## src/rtl/uart_pkg.sv

```systemverilog
// Types and constants shared by the UART transmit and receive paths.
package uart_pkg;

  typedef enum logic [2:0] {
    IDLE   = 3'd0,
    START  = 3'd1,
    DATA   = 3'd2,
    PARITY = 3'd3,
    STOP   = 3'd4
  } tx_state_t;

  localparam logic UART_IDLE_LVL      = 1'b1;
  localparam int   DEFAULT_OVERSAMPLE = 16;

endpackage

```

## src/rtl/uart_bit_timer.sv

```systemverilog
// Oversample counter: counts tick pulses and flags the tick that closes a bit period.
module uart_bit_timer
  import uart_pkg::*;
#(
  parameter int OVERSAMPLE = DEFAULT_OVERSAMPLE
) (
  input  logic clk,
  input  logic reset,
  input  logic tick,
  input  logic clear,
  output logic bit_end
);

  localparam int CW = (OVERSAMPLE > 1) ? $clog2(OVERSAMPLE) : 1;
  localparam logic [CW-1:0] LAST = CW'(OVERSAMPLE - 1);

  logic [CW-1:0] os_cnt;

  // clear wins over tick so a tick landing on the clear cycle is not counted
  assign bit_end = tick && !clear && (os_cnt == LAST);

  always_ff @(posedge clk or posedge reset) begin
    if (reset) begin
      os_cnt <= '0;
    end else if (clear) begin
      os_cnt <= '0;
    end else if (tick) begin
      os_cnt <= bit_end ? '0 : os_cnt + CW'(1);
    end
  end

endmodule

```

## src/rtl/uart_tx_serializer.sv

```systemverilog
// UART transmitter: serializes a byte LSB first onto tx (idle high), 8N1 by default.
// Define UART_TX_PARITY_EN to insert an even-parity bit between the data and stop bits.
module uart_tx_serializer
  import uart_pkg::*;
#(
  parameter int DATA_BITS  = 8,
  parameter int OVERSAMPLE = DEFAULT_OVERSAMPLE,
  parameter int STOP_BITS  = 1
) (
  input  logic                 clk,
  input  logic                 reset,
  input  logic                 tick_16x,
  input  logic [DATA_BITS-1:0] tx_data,
  input  logic                 tx_valid,
  output logic                 tx_ready,
  output logic                 tx,
  output logic                 tx_busy,
  output logic                 tx_done,
  output tx_state_t            state
);

  // Handshake: a byte transfers on a rising clk where tx_valid and tx_ready are
  // both high. tx_ready is high only in IDLE; tx_valid seen elsewhere is dropped,
  // and tx_data is captured only on the transfer cycle.

  localparam int BCW = $clog2(DATA_BITS + STOP_BITS + 1);
  localparam logic [BCW-1:0] LAST_DATA = BCW'(DATA_BITS - 1);
  localparam logic [BCW-1:0] LAST_STOP = BCW'(STOP_BITS - 1);

  logic [DATA_BITS-1:0] shift_reg;
  logic [BCW-1:0]       bit_cnt;
  logic                 bit_end;
  logic                 timer_clear;
`ifdef UART_TX_PARITY_EN
  logic                 parity_bit;
`endif

  // Holding the timer cleared through IDLE makes counting start the clk after accept.
  assign timer_clear = (state == IDLE);

  uart_bit_timer #(
    .OVERSAMPLE (OVERSAMPLE)
  ) u_bit_timer (
    .clk     (clk),
    .reset   (reset),
    .tick    (tick_16x),
    .clear   (timer_clear),
    .bit_end (bit_end)
  );

  always_ff @(posedge clk or posedge reset) begin
    if (reset) begin
      state     <= IDLE;
      tx        <= UART_IDLE_LVL;
      tx_ready  <= 1'b1;
      tx_busy   <= 1'b0;
      tx_done   <= 1'b0;
      shift_reg <= '0;
      bit_cnt   <= '0;
`ifdef UART_TX_PARITY_EN
      parity_bit <= 1'b0;
`endif
    end else begin
      tx_done <= 1'b0;
      case (state)
        IDLE: begin
          if (tx_valid && tx_ready) begin
            shift_reg <= tx_data;
            bit_cnt   <= '0;
            tx        <= 1'b0;
            tx_ready  <= 1'b0;
            tx_busy   <= 1'b1;
            state     <= START;
`ifdef UART_TX_PARITY_EN
            parity_bit <= ^tx_data;
`endif
          end
        end
        START: begin
          if (bit_end) begin
            tx    <= shift_reg[0];
            state <= DATA;
          end
        end
        DATA: begin
          if (bit_end) begin
            shift_reg <= shift_reg >> 1;
            if (bit_cnt == LAST_DATA) begin
              bit_cnt <= '0;
`ifdef UART_TX_PARITY_EN
              tx    <= parity_bit;
              state <= PARITY;
`else
              tx    <= UART_IDLE_LVL;
              state <= STOP;
`endif
            end else begin
              // next bit is shift_reg[1] because the shift lands on this same edge
              bit_cnt <= bit_cnt + BCW'(1);
              tx      <= shift_reg[1];
            end
          end
        end
`ifdef UART_TX_PARITY_EN
        PARITY: begin
          if (bit_end) begin
            tx    <= UART_IDLE_LVL;
            state <= STOP;
          end
        end
`endif
        STOP: begin
          if (bit_end) begin
            if (bit_cnt == LAST_STOP) begin
              bit_cnt  <= '0;
              tx_done  <= 1'b1;
              tx_ready <= 1'b1;
              tx_busy  <= 1'b0;
              state    <= IDLE;
            end else begin
              bit_cnt <= bit_cnt + BCW'(1);
            end
          end
        end
        default: begin
          tx       <= UART_IDLE_LVL;
          tx_ready <= 1'b1;
          tx_busy  <= 1'b0;
          state    <= IDLE;
        end
      endcase
    end
  end

endmodule

```

## config.mk

```make
export PLATFORM = asap7
export DESIGN_NAME = uart_tx_serializer
export DESIGN_NICKNAME = d
export VERILOG_FILES = /design/src/rtl/uart_pkg.sv /design/src/rtl/uart_bit_timer.sv /design/src/rtl/uart_tx_serializer.sv
export SDC_FILE = /design/constraint.sdc
export NUM_CORES = 1
export LEC_CHECK = 0
export BUFFER_PORTS_ARGS = -buffer_cell BUFx2_ASAP7_75t_R
export CAP_MARGIN = 40
export CELL_PAD_IN_SITES_DETAIL_PLACEMENT = 1
export CELL_PAD_IN_SITES_GLOBAL_PLACEMENT = 1
export CORE_MARGIN = 1
export CORE_UTILIZATION = 42
export CORNER = TC
export DETAILED_ROUTE_END_ITERATION = 8
export GPL_TIMING_DRIVEN = 0
export PLACE_DENSITY = 0.79
export SLEW_MARGIN = 15
export SYNTH_ARGS = -nofsm -noshare
export SYNTH_HDL_FRONTEND = slang
export SYNTH_SLANG_ARGS = --single-unit
```

## constraint.sdc

```tcl
# times in ps, capacitances in fF
create_clock -name clk -period 250 [get_ports clk]
set_input_delay 75 -clock clk [delete_from_list [all_inputs] [get_ports clk]]
set_output_delay 75 -clock clk [all_outputs]
set_load 5 [all_outputs]
```

# After elaboration in Yosys (flattened, before gate mapping)
# Cells that the tools add are included.
[classes]
addsub = 2
eq_ne = 11
muxes = 34
bitwise_logic = 2
n_reduce_logical = 15
[ops]
columns = ["operator", "count"]
rows = [
  ["$mux W4", 8],
  ["$mux W3", 6],
  ["$mux W8", 2],
  ["$pmux W8 S2", 1],
  ["$mux W1", 12],
  ["$pmux W3 S4", 1],
  ["$pmux W4 S3", 1],
  ["$reduce_and A4 Y1", 3],
  ["$add A4 B1 Y4 const B", 2],
  ["$ne A2 B1 Y1 const B", 3],
  ["$ne A2 B2 Y1 const B", 3],
  ["$pmux W1 S3", 2],
  ["$reduce_and A6 Y1", 1],
  ["$eq A4 B3 Y1 const B", 1],
  ["$eq A4 B4 Y1 const B", 1],
  ["$logic_not A4 Y1", 1],
  ["$pmux W1 S4", 1],
  ["$reduce_bool A2 Y1", 2],
  ["$eq A3 B1 Y1 const B", 1],
  ["$eq A3 B2 Y1 const B", 1],
  ["$eq A3 B3 Y1 const B", 1],
  ["$logic_and A1 B1 Y1", 3],
  ["$logic_not A3 Y1", 1],
  ["$reduce_and A3 Y1", 1],
  ["other kinds (4)", 5],
]
[word_totals]
ff_bits = 23
input_bits = 12
out_inout_bits = 7
wordCells = 72

# Longest topological paths before layout
# Gate-level depths: netlist (run 1).
[logic_depth]
depth_word = 7
depth_mapped = 8
ltp_nobuf = 5

# By module
# Synthesis (run 1) repeated with hierarchy kept, for this count alone.
[hier_totals]
cells_unflattened = 144
hier_area_um2 = 20.208
[by_module_without_submodules]
columns = ["mod", "instances", "cells_each", "area_per_inst_um2", "seq_area_each_um2"]
rows = [
  ["uart_tx_serializer", 1, 120, 16.971, 7.203],
  ["uart_bit_timer", 1, 24, 3.237, 1.516],
]

# Worst setup path after synthesis (run 1)
# Ideal clock, no wire load.
[synth_timing]
path_type = "register to register"
from = "reg u_bit_timer.os_cnt[0]"
to = "reg tx_ready"
setup_ps = 18.9
arrival_ps = 239.3
required_time_ps = 231.1
slack_ps = -8.2
path_stages_with_launch = 6
n_path_buf = 0
period_less_slack_ps = 258.2
path_cell_list = "DFFASRHQNx1 > OR2x2 > OR4x1 > OAI21x1 > AND3x1 > AO21x2"
[synth_via]
elab_chain_cells = 4
[synth_rtl]
columns = ["element", "line", "source"]
rows = [
  ["from (decl)", "uart_bit_timer.sv:17", "logic [CW-1:0] os_cnt;"],
  ["from (signal assigned)", "uart_bit_timer.sv:28", "os_cnt <= bit_end ? '0 : os_cnt + CW'(1);"],
  ["$eq A4 B4 Y1", "uart_bit_timer.sv:20", "assign bit_end = tick && !clear && (os_cnt == LAST);"],
  ["$logic_and A1 B1 Y1", "uart_bit_timer.sv:20", ""],
  ["$ne A2 B1 Y1 (no source line)", "n/a", ""],
  ["$reduce_and A4 Y1 (no source line)", "n/a", ""],
  ["to (signal assigned)", "uart_tx_serializer.sv:55", "tx_ready <= 1'b1;"],
  ["to (signal assigned)", "uart_tx_serializer.sv:71", "tx_ready <= 1'b0;"],
  ["to (signal assigned)", "uart_tx_serializer.sv:117", "tx_ready <= 1'b1;"],
  ["to (decl)", "uart_tx_serializer.sv:15", "output logic tx_ready,"],
]
# No other way between the ends.
# A chain may end at the register's enable or synchronous reset.

# Worst setup path after layout (run 1)
[layout_timing]
from = "reg state[2]"
to = "out state[2]"
[layout_rtl]
columns = ["element", "line", "source"]
rows = [
  ["from (decl)", "uart_tx_serializer.sv:19", "output tx_state_t state"],
  ["from (signal assigned)", "uart_tx_serializer.sv:53", "state <= IDLE;"],
  ["from (signal assigned)", "uart_tx_serializer.sv:73", "state <= START;"],
  ["from (signal assigned)", "uart_tx_serializer.sv:82", "state <= DATA;"],
]
# No word-level cell between the ends.

==> results of run 1 <==
-- cell families (layout without fill, tap and decap cells) --
kind of cell	after synthesis	count (layout)	synth area share (%)
DFF	23	23	41.2
xor gates and xnor gates	4	4	3.10
buffers and inverters	22	72	9.03
other	1	23	0.207
AOI/OAI and AO/OA	43	43	21.8
and+or+nand+nor	54	54	24.6
-- critical path, delay by kind of cell (launching register included) --
kind / cells / cell delay [ps]
buffers and inverters: 3 / 61
DFF: 1 / 75
-- what timing repair did --
item / 4_1_cts / 5_1_grt
setup buffers: 16 / 11
pin swaps: 5 / 14
hold buffers: 0 / 0
cloned: 1 / 0
setup endpoints to repair: 20 / 20
gates resized for setup: 16 / 4
-- cell usage after synthesis, types with 2 or more instances --
| cell | instances | area [um^2] |
|---|---|---|
| AND2x2_ASAP7_75t_R | 3 | 0.262 |
| AND2x4_ASAP7_75t_R | 2 | 0.292 |
| AND3x1_ASAP7_75t_R | 8 | 0.700 |
| AND4x2_ASAP7_75t_R | 2 | 0.233 |
| AO21x1_ASAP7_75t_R | 14 | 1.22 |
| AO21x2_ASAP7_75t_R | 8 | 0.816 |
| AOI21x1_ASAP7_75t_R | 4 | 0.467 |
| BUFx12f_ASAP7_75t_R | 2 | 0.525 |
| BUFx6f_ASAP7_75t_R | 4 | 0.583 |
| DFFASRHQNx1_ASAP7_75t_R | 23 | 8.72 |
| INVx1_ASAP7_75t_R | 13 | 0.569 |
| NAND2x1_ASAP7_75t_R | 4 | 0.350 |
| NAND3x1_ASAP7_75t_R | 2 | 0.321 |
| NOR2x1_ASAP7_75t_R | 17 | 1.49 |
| OA211x2_ASAP7_75t_R | 2 | 0.233 |
| OA21x2_ASAP7_75t_R | 5 | 0.510 |
| OAI21x1_ASAP7_75t_R | 7 | 0.816 |
| OR2x2_ASAP7_75t_R | 4 | 0.350 |
| OR3x1_ASAP7_75t_R | 6 | 0.525 |
| XNOR2x2_ASAP7_75t_R | 2 | 0.321 |
-- cell usage in the layout, fill, tap and decap left out, types with 3 or more instances in the layout --
| cell | synthesis | routed |
|---|---|---|
| AO21x2_ASAP7_75t_R | 8 | 8 |
| BUFx6f_ASAP7_75t_R | 4 | 11 |
| BUFx2_ASAP7_75t_R | 0 | 18 |
| BUFx3_ASAP7_75t_R | 0 | 24 |
| NAND2x1_ASAP7_75t_R | 4 | 3 |
| NOR2x1_ASAP7_75t_R | 17 | 17 |
| OA21x2_ASAP7_75t_R | 5 | 5 |
| AO21x1_ASAP7_75t_R | 14 | 14 |
| OR2x2_ASAP7_75t_R | 4 | 4 |
| INVx1_ASAP7_75t_R | 13 | 13 |
| AND2x2_ASAP7_75t_R | 3 | 3 |
| DFFASRHQNx1_ASAP7_75t_R | 23 | 23 |
| AND3x1_ASAP7_75t_R | 8 | 8 |
| OAI21x1_ASAP7_75t_R | 7 | 7 |
| TIEHIx1_ASAP7_75t_R | 1 | 23 |
| AOI21x1_ASAP7_75t_R | 4 | 4 |
| OR3x1_ASAP7_75t_R | 6 | 6 |
-- area by class of cell --
cell class,instances,area (um^2)
Tap cell,50,1.46
Sequential cell,23,8.72
Tie cell,23,1.01
Timing Repair Buffer,46,4.40
Fill cell,348,18.9
Inverter,16,0.904
Clock buffer,4,0.292
Multi-Input combinational cell,101,10.7
Buffer,6,1.08
-- routing by layer --
layer,up-vias,wire [um]
M4,16,25
M5,0,14
M7,-,0
M1,615,-
M6,0,0
M3,64,267
M2,921,174
-- per-stage QoR --
stage                     TNS [ps]  hold slack, ps  cells  utilization (%)  power (W)
final                        -70.1            51.9    269             60.2   0.000722
after global routing          -134            47.9    269             60.2   0.000748
after CTS                     -103            50.1    258             57.9   0.000674
after detailed placement      -208            59.7    237             52.5   0.000557
after global placement        -169            58.0    237             52.5   0.000549
after floorplan              -13.0            56.2    169                -   0.000508
-- power groups by stage --
stage	logic [W]	registers, W	clock network, W
global route	0.000500	0.000194	0.0000539
finish	0.000480	0.000192	0.0000503
CTS	0.000430	0.000192	0.0000515
global placement	0.000351	0.000198	0
detailed placement	0.000357	0.000201	0
floorplan	0.000313	0.000195	0
-- worst min-delay path by stage --
stage / slack, ps / depth (start not counted) / from / to
finish: 52 / 3 / tx_data[7] / shift_reg[7]$_DFFE_PP0P_
global route: 48 / 3 / tx_data[7] / shift_reg[7]$_DFFE_PP0P_
CTS: 50 / 3 / tx_data[7] / shift_reg[7]$_DFFE_PP0P_
detailed placement: 60 / 1 / tx_busy$_DFFE_PP0P_ / tx_busy$_DFFE_PP0P_
global placement: 58 / 1 / tx_busy$_DFFE_PP0P_ / tx_busy$_DFFE_PP0P_
floorplan: 56 / 1 / tx_busy$_DFFE_PP0P_ / tx_busy$_DFFE_PP0P_
==> metrics.sh, run 1 <==
HTREEDEPTH=1
MAX_FREQ_MHz=3810
DOMINANTREGCELLSYNTH='DFFASRHQNx1_ASAP7_75t_R'
OUTCOME='finished with violations'
CTS_MAX_PATH_BUFFERS=2
AREA.GROWTH.SYNTH_TO_FINAL_PCT=34.9
DRT-WIRELENGTH-PER-CELL_UM=1.79
CP_CELL_SEQUENCE='BUFx12, INVx8, BUFx12f'
FIN_WS_PS=-12.7
NUM_ANTENNA_CELLS=0
DRT_ITER0_DRC=54
WORST_R2R_STARTPOINT='state[2]$_DFFE_PP0P_'
WORSTREG2REGEND='bit_cnt[2]$_DFFE_PP0P_'
ROUTE.VIAS.TOTAL=1616
P_INT_W=0.000429
SYN_AREA_UM2=21.1
PATH_CLASS='flop to output port'
DP_SLACK_PS=-33.3
SWITCHING_POWER_W=0.000294
GRT.M3_USAGE_PCT=16.2
COMB_POWER_SHARE_PCT=66.5
DESIGN.PORTCOUNT=19
GRT_SETUP_UNREPAIRED='true'
SKEW_PS=6.13
CORE.ROWCOUNT=25
LARGEST_REGISTER_FFS=8
VIOLATED_CHECKS='setup timing'
CRITPATHLAUNCH='state[2]$_DFFE_PP0P_'
FIN_AREA_UM2=28.5
WORSTSKEWPAIRLATENCY_PS=50
FIRST_GLOBAL_VIAS=1563
SEQPWRFRAC_PCT=26.5
RRSETUPSLACK_PS=-12
TIMING_WORST_SLEW_PIN_VALUE_PS=214
GRT.OVERFLOW.TOTAL=0
DETAIL_ROUTE.VIAS_PER_CELL=6.01
SYNTH.LIB_CELLS_USED.DISTINCT=35
INITIAL_UTILIZATION_PCT=44.6
ROUTE.FINAL.WIRE_LENGTH_UM=482
PIN_COUNT_OF_THE_BIGGEST_NET_ENTERING_GLOBAL_ROUTING=24
GRT_FIRST_PASS_WIRELENGTH_UM=740
POST-ROUTE-DRC-COUNT=0
CELLLEAKAGEPOWER_nW=25.1
GLOBALROUTEM2UTIL_PCT=15.4
CLK_TRANSITION_REPORTED_PATHS_PS=41
TIMING.CRITICAL_PATH.TO_TYPE='output port'
GLOBALROUTE.BUSIESTLAYER='M3'
TRITONCTS='done'
POWER.IR.VDD_WORST_mV=4.80
FLOORPLAN.DIE_AREA_UM2=82.7
DP.FINAL_HPWL_UM=323
AVGSYNTHCELLAREA_UM2=0.144
BUFFER_PORTS.INSERTED=18
SYNTH-SEQ-AREA-SHARE_PCT=41.2
REG2REG_DEPTH=6
REPORT.FINAL.SLEW_VIOL_COUNT=0
CLOCK_SINKS=23
FINALCRITICALPERIOD_PS=263
TIMING_HOLD_VIOLATIONS_FINAL=0
DETAILED_PLACE.AREA_UM2=24.9
FINAL_MIN_PERIOD_OVER_CLOCK_PERIOD_PCT=105
SYNTH.YOSYS.WARNINGS=1
TIMING.HOLD.WORST.CLASS='input pin to flop'
CLOCK_POWER_SHARE_PCT=7.0
USE_M4_PCT=1.60
CRIT_ARRIVAL_PS=188
POSTROUTEANTENNANETS=0
CELL_WITH_THE_LARGEST_STAGE_DELAY_ON_THE_WORST_PATH='DFFASRHQNx1_ASAP7_75t_R'
WORSTSETUPSTARTPOINTTYPE='flop'
DIE-HEIGHT_UM=9.09
GP_CONGESTION=0.495
SETUP_VIOL=12
WORST_SLEW_MARGIN_REL_PCT=33.1
LAYOUT-DRIVE-GT1-SHARE_PCT=42.9
PATH_MAX_FANOUT=4
DETAIL_ROUTE.FIRST_PASS.ITERATIONS=2
SYNTH_CELLS=147
DESIGN.FINAL.NETS=232
SYNTH-SEQ-CELLS=23
CRITICAL_PATH.ENDPOINT='state[2]'
YS_ASYNC_SR_FRACTION_PCT=100
GRT.TOTAL_USAGE_PCT=7.40
CTSROOTBUFFERMASTER='BUFx2_ASAP7_75t_R'
TIMING.MAX_CAP.VIOLATIONS=0
SLOWEST_DELAY_PS=75
P_SW_SHARE_PCT=40.6
PWR_DENSITY_CELL_nW_PER_UM2=25300
CORE_UM2=47.4
NUMCTSBUFFERS=3
WP_DATA_REQUIRED_PS=175
FP.DIEW_UM=9.09
No activity file was read; power rests on OpenSTA's default activity.
==> inputs of run 2 (changes only) <==
--- a/config.mk
+++ b/config.mk
@@ -7,10 +7,8 @@
 export LEC_CHECK = 0
 export BUFFER_PORTS_ARGS = -buffer_cell BUFx2_ASAP7_75t_R
 export CAP_MARGIN = 40
-export CELL_PAD_IN_SITES_DETAIL_PLACEMENT = 1
-export CELL_PAD_IN_SITES_GLOBAL_PLACEMENT = 1
 export CORE_MARGIN = 1
-export CORE_UTILIZATION = 42
+export CORE_UTILIZATION = 52
 export CORNER = TC
 export DETAILED_ROUTE_END_ITERATION = 8
 export GPL_TIMING_DRIVEN = 0
==> run 2 against run 1 <==
Effect of this change: the run still ends with setup timing unresolved; combinational power fell by 3%; non-clock buffer count rose by 2; largest cell class unchanged; register-to-register slack barely moved; total power fell by 2.6%.
==> metrics.sh, run 2 (synthesis gave the netlist of run 1 again) <==
LARGEST_REGISTER_FFS=8
GP_CONGESTION=0.531
ROUTE.VIAS.TOTAL=1602
FINAL_CORE_UTIL_PCT=72.2
CLOCK_SINKS=23
WORSTSKEWPAIRLATENCY_PS=50
GRT.TOTAL_USAGE_PCT=7.38
GRT_SETUP_UNREPAIRED='true'
FINALCRITICALPERIOD_PS=262
CTS_MAX_PATH_BUFFERS=2
CRIT_ARRIVAL_PS=293
FIRST_GLOBAL_VIAS=1568
FIN_WS_PS=-12.0
REPORT.FINAL.SLEW_VIOL_COUNT=0
POST-ROUTE-DRC-COUNT=0
TIMING.HOLD.WORST.CLASS='input pin to flop'
WORST_SLEW_MARGIN_REL_PCT=37.8
AREA.GROWTH.SYNTH_TO_FINAL_PCT=34.1
GRT.OVERFLOW.TOTAL=0
TNS_PS=-75.6
WORSTSETUPSTARTPOINTTYPE='flop'
MAX_FREQ_MHz=3820
PATH_CLASS='flop to flop'
FILLERINSTANCES=199
DETAIL_ROUTE.FIRST_PASS.ITERATIONS=2
FP.DIEW_UM=8.38
TIMING_HOLD_VIOLATIONS_FINAL=0
CRITPATHLAUNCH='state[2]$_DFFE_PP0P_'
PATH_MAX_FANOUT=5
ROUTE.FINAL.WIRE_LENGTH_UM=418
PIN_COUNT_OF_THE_BIGGEST_NET_ENTERING_GLOBAL_ROUTING=24
POWER.IR.VDD_WORST_mV=7.32
TIMING.MAX_CAP.VIOLATIONS=0
POSTROUTEANTENNANETS=0
CLK_TRANSITION_REPORTED_PATHS_PS=42
DRT_ITER0_DRC=26
FINAL_MIN_PERIOD_OVER_CLOCK_PERIOD_PCT=105
INITIAL_UTILIZATION_PCT=53.9
POST_LAYOUT_NONFILLER_INSTANCES=267
CELLLEAKAGEPOWER_nW=25.0
PNR_TOTAL_POWER_W=0.000703
NUMPLACEDINSTANCES=233
LAYOUT-DRIVE-GT1-SHARE_PCT=43.0
TRITONCTS='done'
PWR_DENSITY_CELL_nW_PER_UM2=24800
VIOLATED_CHECKS='setup timing'
FLOORPLAN.DIE_AREA_UM2=70.2
HTREEDEPTH=1
DETAIL_ROUTE.VIAS_PER_CELL=6.00
NUMCTSBUFFERS=3
TIMING_WORST_SLEW_PIN_VALUE_PS=199
WORST_R2R_STARTPOINT='state[2]$_DFFE_PP0P_'
DRT-WIRELENGTH-PER-CELL_UM=1.57
CTSROOTBUFFERMASTER='BUFx2_ASAP7_75t_R'
CTS-HOLD-FIX-BUFFERS=0
OUTCOME='finished with violations'
CORE_UM2=39.2
CORE.ROWCOUNT=23
TOP_LIBRARY_CELLS_BY_USAGE_IN_THE_LAYOUT_FILL_AND_TAPS_ASIDE='BUFx3_ASAP7_75t_R, DFFASRHQNx1_ASAP7_75t_R, TIEHIx1_ASAP7_75t_R'
WP_DATA_REQUIRED_PS=281
DESIGN.FINAL.NETS=234
TIMING.CRITICAL_PATH.TO_TYPE='flop'
SKEW_PS=5.30
DP.FINAL_HPWL_UM=279
DIE-HEIGHT_UM=8.38
MOSTFREQUENTLAYOUTCELL='BUFx3_ASAP7_75t_R'
BUFFER_PORTS.INSERTED=18
NUM_ANTENNA_CELLS=0
GRT_FIRST_PASS_WIRELENGTH_UM=660
DESIGN.PORTCOUNT=19
SETUP_VIOL=13
MIN_FROM='tx_data[7]'
run 2: worst max-delay path, cell delays in order, from the launching register on:
cell                     delay (ps)
DFFASRHQNx1_ASAP7_75t_R          73
BUFx3_ASAP7_75t_R                26
XNOR2x1_ASAP7_75t_R              19
OR5x1_ASAP7_75t_R                48
AO21x2_ASAP7_75t_R               32
OR3x1_ASAP7_75t_R                32
AOI21x1_ASAP7_75t_R              12
run 2: path summary, 6_finish.rpt:
check	cells past startpoint	slack (ps)	endpoint
max	6	-12	bit_cnt[2]$_DFFE_PP0P_
min	3	51	shift_reg[7]$_DFFE_PP0P_
max reg2reg	6	-12	bit_cnt[2]$_DFFE_PP0P_
min reg2reg	1	58	tx_busy$_DFFE_PP0P_
max in group asynchronous	2	102	tx_ready$_DFFE_PP1P_
min in group asynchronous	2	69	state[2]$_DFFE_PP0P_
run 2: layer usage:
metal	track usage, %	vias up	wire length [um]
M1	-	620	-
M2	14.3	872	139
M3	17.2	98	229
M4	2.22	12	37
M5	1.89	0	11
M6	0	0	0
M7	0	-	0
run 2: metrics by stage:
| step | hold slack (ps) | instance area [um^2] | setup slack [ps] |
|---|---|---|---|
| after floorplan | 56.2 | 22.1 | -4.33 |
| after global routing | 48.2 | 28.3 | -15.3 |
| after global placement | 57.5 | 24.8 | -31.0 |
| after detailed placement | 59.6 | 24.8 | -34.8 |
| after CTS | 50.2 | 27.0 | -6.55 |
| final | 50.6 | 28.3 | -12.0 |
run 2: what timing repair did:
item,CTS,global route
resized for setup,8,8
pin swaps,7,5
endpoints found under the setup margin,19,19
gates cloned,0,1
setup buffers,19,11
run 2: cell type report:
cell class	instances	area (um^2)	share of cell area [%]
plain buffers	6	1.08	3.81
clock buffers	4	0.292	1.03
inverters	16	0.889	3.14
multi-input cells	101	10.6	37.5
flip-flops and latches	23	8.72	30.8
well taps	46	1.34	4.73
tie cells	23	1.01	3.55
repair buffers	48	4.39	15.5
run 2: power by group:
part,internal [W],switching [W]
Clock,0.0000164,0.0000339
Sequential,0.000156,0.0000326
Combinational,0.000246,0.000219
Total,0.000418,0.000285
==> inputs of run 3 (changes only) <==
--- a/config.mk
+++ b/config.mk
@@ -13,6 +13,7 @@
 export DETAILED_ROUTE_END_ITERATION = 8
 export GPL_TIMING_DRIVEN = 0
 export PLACE_DENSITY = 0.79
+export SKIP_CTS_REPAIR_TIMING = 1
 export SLEW_MARGIN = 15
 export SYNTH_ARGS = -nofsm -noshare
 export SYNTH_HDL_FRONTEND = slang
==> run 3 against run 2 <==
Effect of this change: utilization grew 2.1 points; worst setup slack lost 2.2 ps; first-iteration DRC count grew 3.8%; critical path depth is the same; the run still ends with setup timing unresolved; global-route usage shrank 0.60 points; total power grew 4.6%; largest cell class unchanged; clock power shrank 0.8%.
==> metrics.sh, run 3 (synthesis gave the netlist of run 1 again) <==
POWER.IR.VDD_WORST_mV=7.80
TIMING.HOLD.WORST.CLASS='input pin to flop'
TIMING_HOLD_VIOLATIONS_FINAL=0
HOLDPATHEND='shift_reg[7]$_DFFE_PP0P_'
GRT_FIRST_PASS_WIRELENGTH_UM=608
FINALCRITICALPERIOD_PS=264
MIN_DELAY_PATH_DEPTH=3
PATH_CLASS='flop to flop'
INITIAL_UTILIZATION_PCT=53.9
WORSTREG2REGEND='bit_cnt[2]$_DFFE_PP0P_'
SETUP_VIOL=17
CORE_UM2=39.2
WORST_SLEW_MARGIN_REL_PCT=35.9
FIRST_GLOBAL_VIAS=1449
DETAILED_PLACE.AREA_UM2=24.8
FIN_WS_PS=-14.2
MAX_FREQ_MHz=3780
CELLLEAKAGEPOWER_nW=26.4
TNS_PS=-106
FP.DIEW_UM=8.38
REPORT.FINAL.SLEW_VIOL_COUNT=0
TIMING_WORST_SLEW_PIN_VALUE_PS=205
VIOLATED_CHECKS='setup timing'
SKEW_PS=5.01
GRT.OVERFLOW.TOTAL=0
WORSTPATHBUFFERINVERTERCOUNT=1
GRT.TOTAL_USAGE_PCT=6.78
FAMILY_WITH_THE_MOST_DELAY_ON_THE_WORST_PATH='simple AND/OR/NAND/NOR gates'
WP_DATA_REQUIRED_PS=281
CP_CELL_SEQUENCE='BUFx6f, XNOR2x1, OR5x1, AO21x2, OR3x1, AOI21x1'
DETAIL_ROUTE.FIRST_PASS.ITERATIONS=3
DESIGN.PORTCOUNT=19
REG2REG_DEPTH=6
BUFFER_PORTS.INSERTED=18
HTREEDEPTH=1
DP.FINAL_HPWL_UM=279
CTSROOTBUFFERMASTER='BUFx2_ASAP7_75t_R'
NUMCTSBUFFERS=3
WORSTSETUPSTARTPOINTTYPE='flop'
ROUTE.FINAL.WIRE_LENGTH_UM=427
DIE-HEIGHT_UM=8.38
ROUTE.VIAS.TOTAL=1635
AREA.GROWTH.SYNTH_TO_FINAL_PCT=38.0
OUTCOME='finished with violations'
DESIGN.FINAL.NETS=237
POST-ROUTE-DRC-COUNT=0
GRT_SETUP_UNREPAIRED='true'
WORST_R2R_STARTPOINT='state[1]$_DFFE_PP0P_'
FLOORPLAN.DIE_AREA_UM2=70.2
TIMING.CRITICAL_PATH.TO_TYPE='flop'
DRT-WIRELENGTH-PER-CELL_UM=1.58
POSTROUTEANTENNANETS=0
FIN_AREA_UM2=29.2
CLK_TRANSITION_REPORTED_PATHS_PS=41
CTS_MAX_PATH_BUFFERS=2
LAYOUT-DRIVE-GT1-SHARE_PCT=46.0
MIN_FROM='tx_data[7]'
CLOCK_SINKS=23
DRT_ITER0_DRC=27
GP_CONGESTION=0.531
CELL_WITH_THE_LARGEST_STAGE_DELAY_ON_THE_WORST_PATH='DFFASRHQNx1_ASAP7_75t_R'
CRIT_ARRIVAL_PS=295
TOP_LIBRARY_CELLS_BY_USAGE_IN_THE_LAYOUT_FILL_AND_TAPS_ASIDE='BUFx3_ASAP7_75t_R, DFFASRHQNx1_ASAP7_75t_R, TIEHIx1_ASAP7_75t_R'
MOSTFREQUENTLAYOUTCELL='BUFx3_ASAP7_75t_R'
TRITONCTS='done'
NUM_ANTENNA_CELLS=0
FINAL_MIN_PERIOD_OVER_CLOCK_PERIOD_PCT=106
PIN_COUNT_OF_THE_BIGGEST_NET_ENTERING_GLOBAL_ROUTING=24
RRSETUPSLACK_PS=-14
DETAIL_ROUTE.VIAS_PER_CELL=6.06
WORSTSKEWPAIRLATENCY_PS=49
PWR_DENSITY_CELL_nW_PER_UM2=25200
PATH_MAX_FANOUT=6
FINAL_CORE_UTIL_PCT=74.4
TIMING.MAX_CAP.VIOLATIONS=0
CORE.ROWCOUNT=23
LARGEST_REGISTER_FFS=8
SLOWEST_DELAY_PS=70
run 3: worst max-delay path by stage:
stage | from | to | slack (ps) | cells past startpoint
floorplan | u_bit_timer.os_cnt[0]$_DFFE_PP0P_ | tx_ready$_DFFE_PP1P_ | -4 | 5
global placement | tick_16x | tx_ready$_DFFE_PP1P_ | -31 | 6
detailed placement | tick_16x | tx_ready$_DFFE_PP1P_ | -35 | 6
CTS | state[2]$_DFFE_PP0P_ | state[2] | -28 | 3
global route | state[2]$_DFFE_PP0P_ | bit_cnt[2]$_DFFE_PP0P_ | -18 | 7
finish | state[1]$_DFFE_PP0P_ | bit_cnt[2]$_DFFE_PP0P_ | -14 | 6
run 3: metrics by stage:
stage                     power, W  instances  setup WS (ps)  hold WS (ps)
after floorplan           0.000508        169          -4.33          56.2
after global placement    0.000548        233          -31.0          57.5
after detailed placement  0.000554        233          -34.8          59.6
after global routing      0.000758        270          -18.0          48.3
after CTS                 0.000602        237          -28.3          50.2
final                     0.000736        270          -14.2          51.1
run 3: cell type report:
class / instances / area (um^2)
multi-input combinational: 101 / 10.9
fill: 194 / 10.1
sequential: 23 / 8.72
timing repair buffer: 51 / 4.91
tap: 46 / 1.34
buffer: 6 / 1.08
tie: 23 / 1.01
inverter: 16 / 0.919
clock buffer: 4 / 0.292
run 3: worst reg2reg max path, stage by stage (launching register included):
cell	delay, ps
DFFASRHQNx1_ASAP7_75t_R	70
BUFx6f_ASAP7_75t_R	27
XNOR2x1_ASAP7_75t_R	22
OR5x1_ASAP7_75t_R	48
AO21x2_ASAP7_75t_R	33
OR3x1_ASAP7_75t_R	33
AOI21x1_ASAP7_75t_R	13
run 3: where the power goes:
| group | internal (W) | switching, W |
|---|---|---|
| Clock | 0.0000164 | 0.0000335 |
| Sequential | 0.000156 | 0.0000404 |
| Combinational | 0.000264 | 0.000226 |
| Total | 0.000436 | 0.000300 |
run 3: routing by layer:
layer  vias to the layer above  wire length, um  GRT usage [%]  share of wire, %
M7                           -                0              0                 0
M2                         892              134           13.4                31
M3                         108              236           15.5                55
M4                          12               44           2.10                10
M5                           0               12           1.89               2.8
M1                         623                -              -                 -
M6                           0                0              0                 0
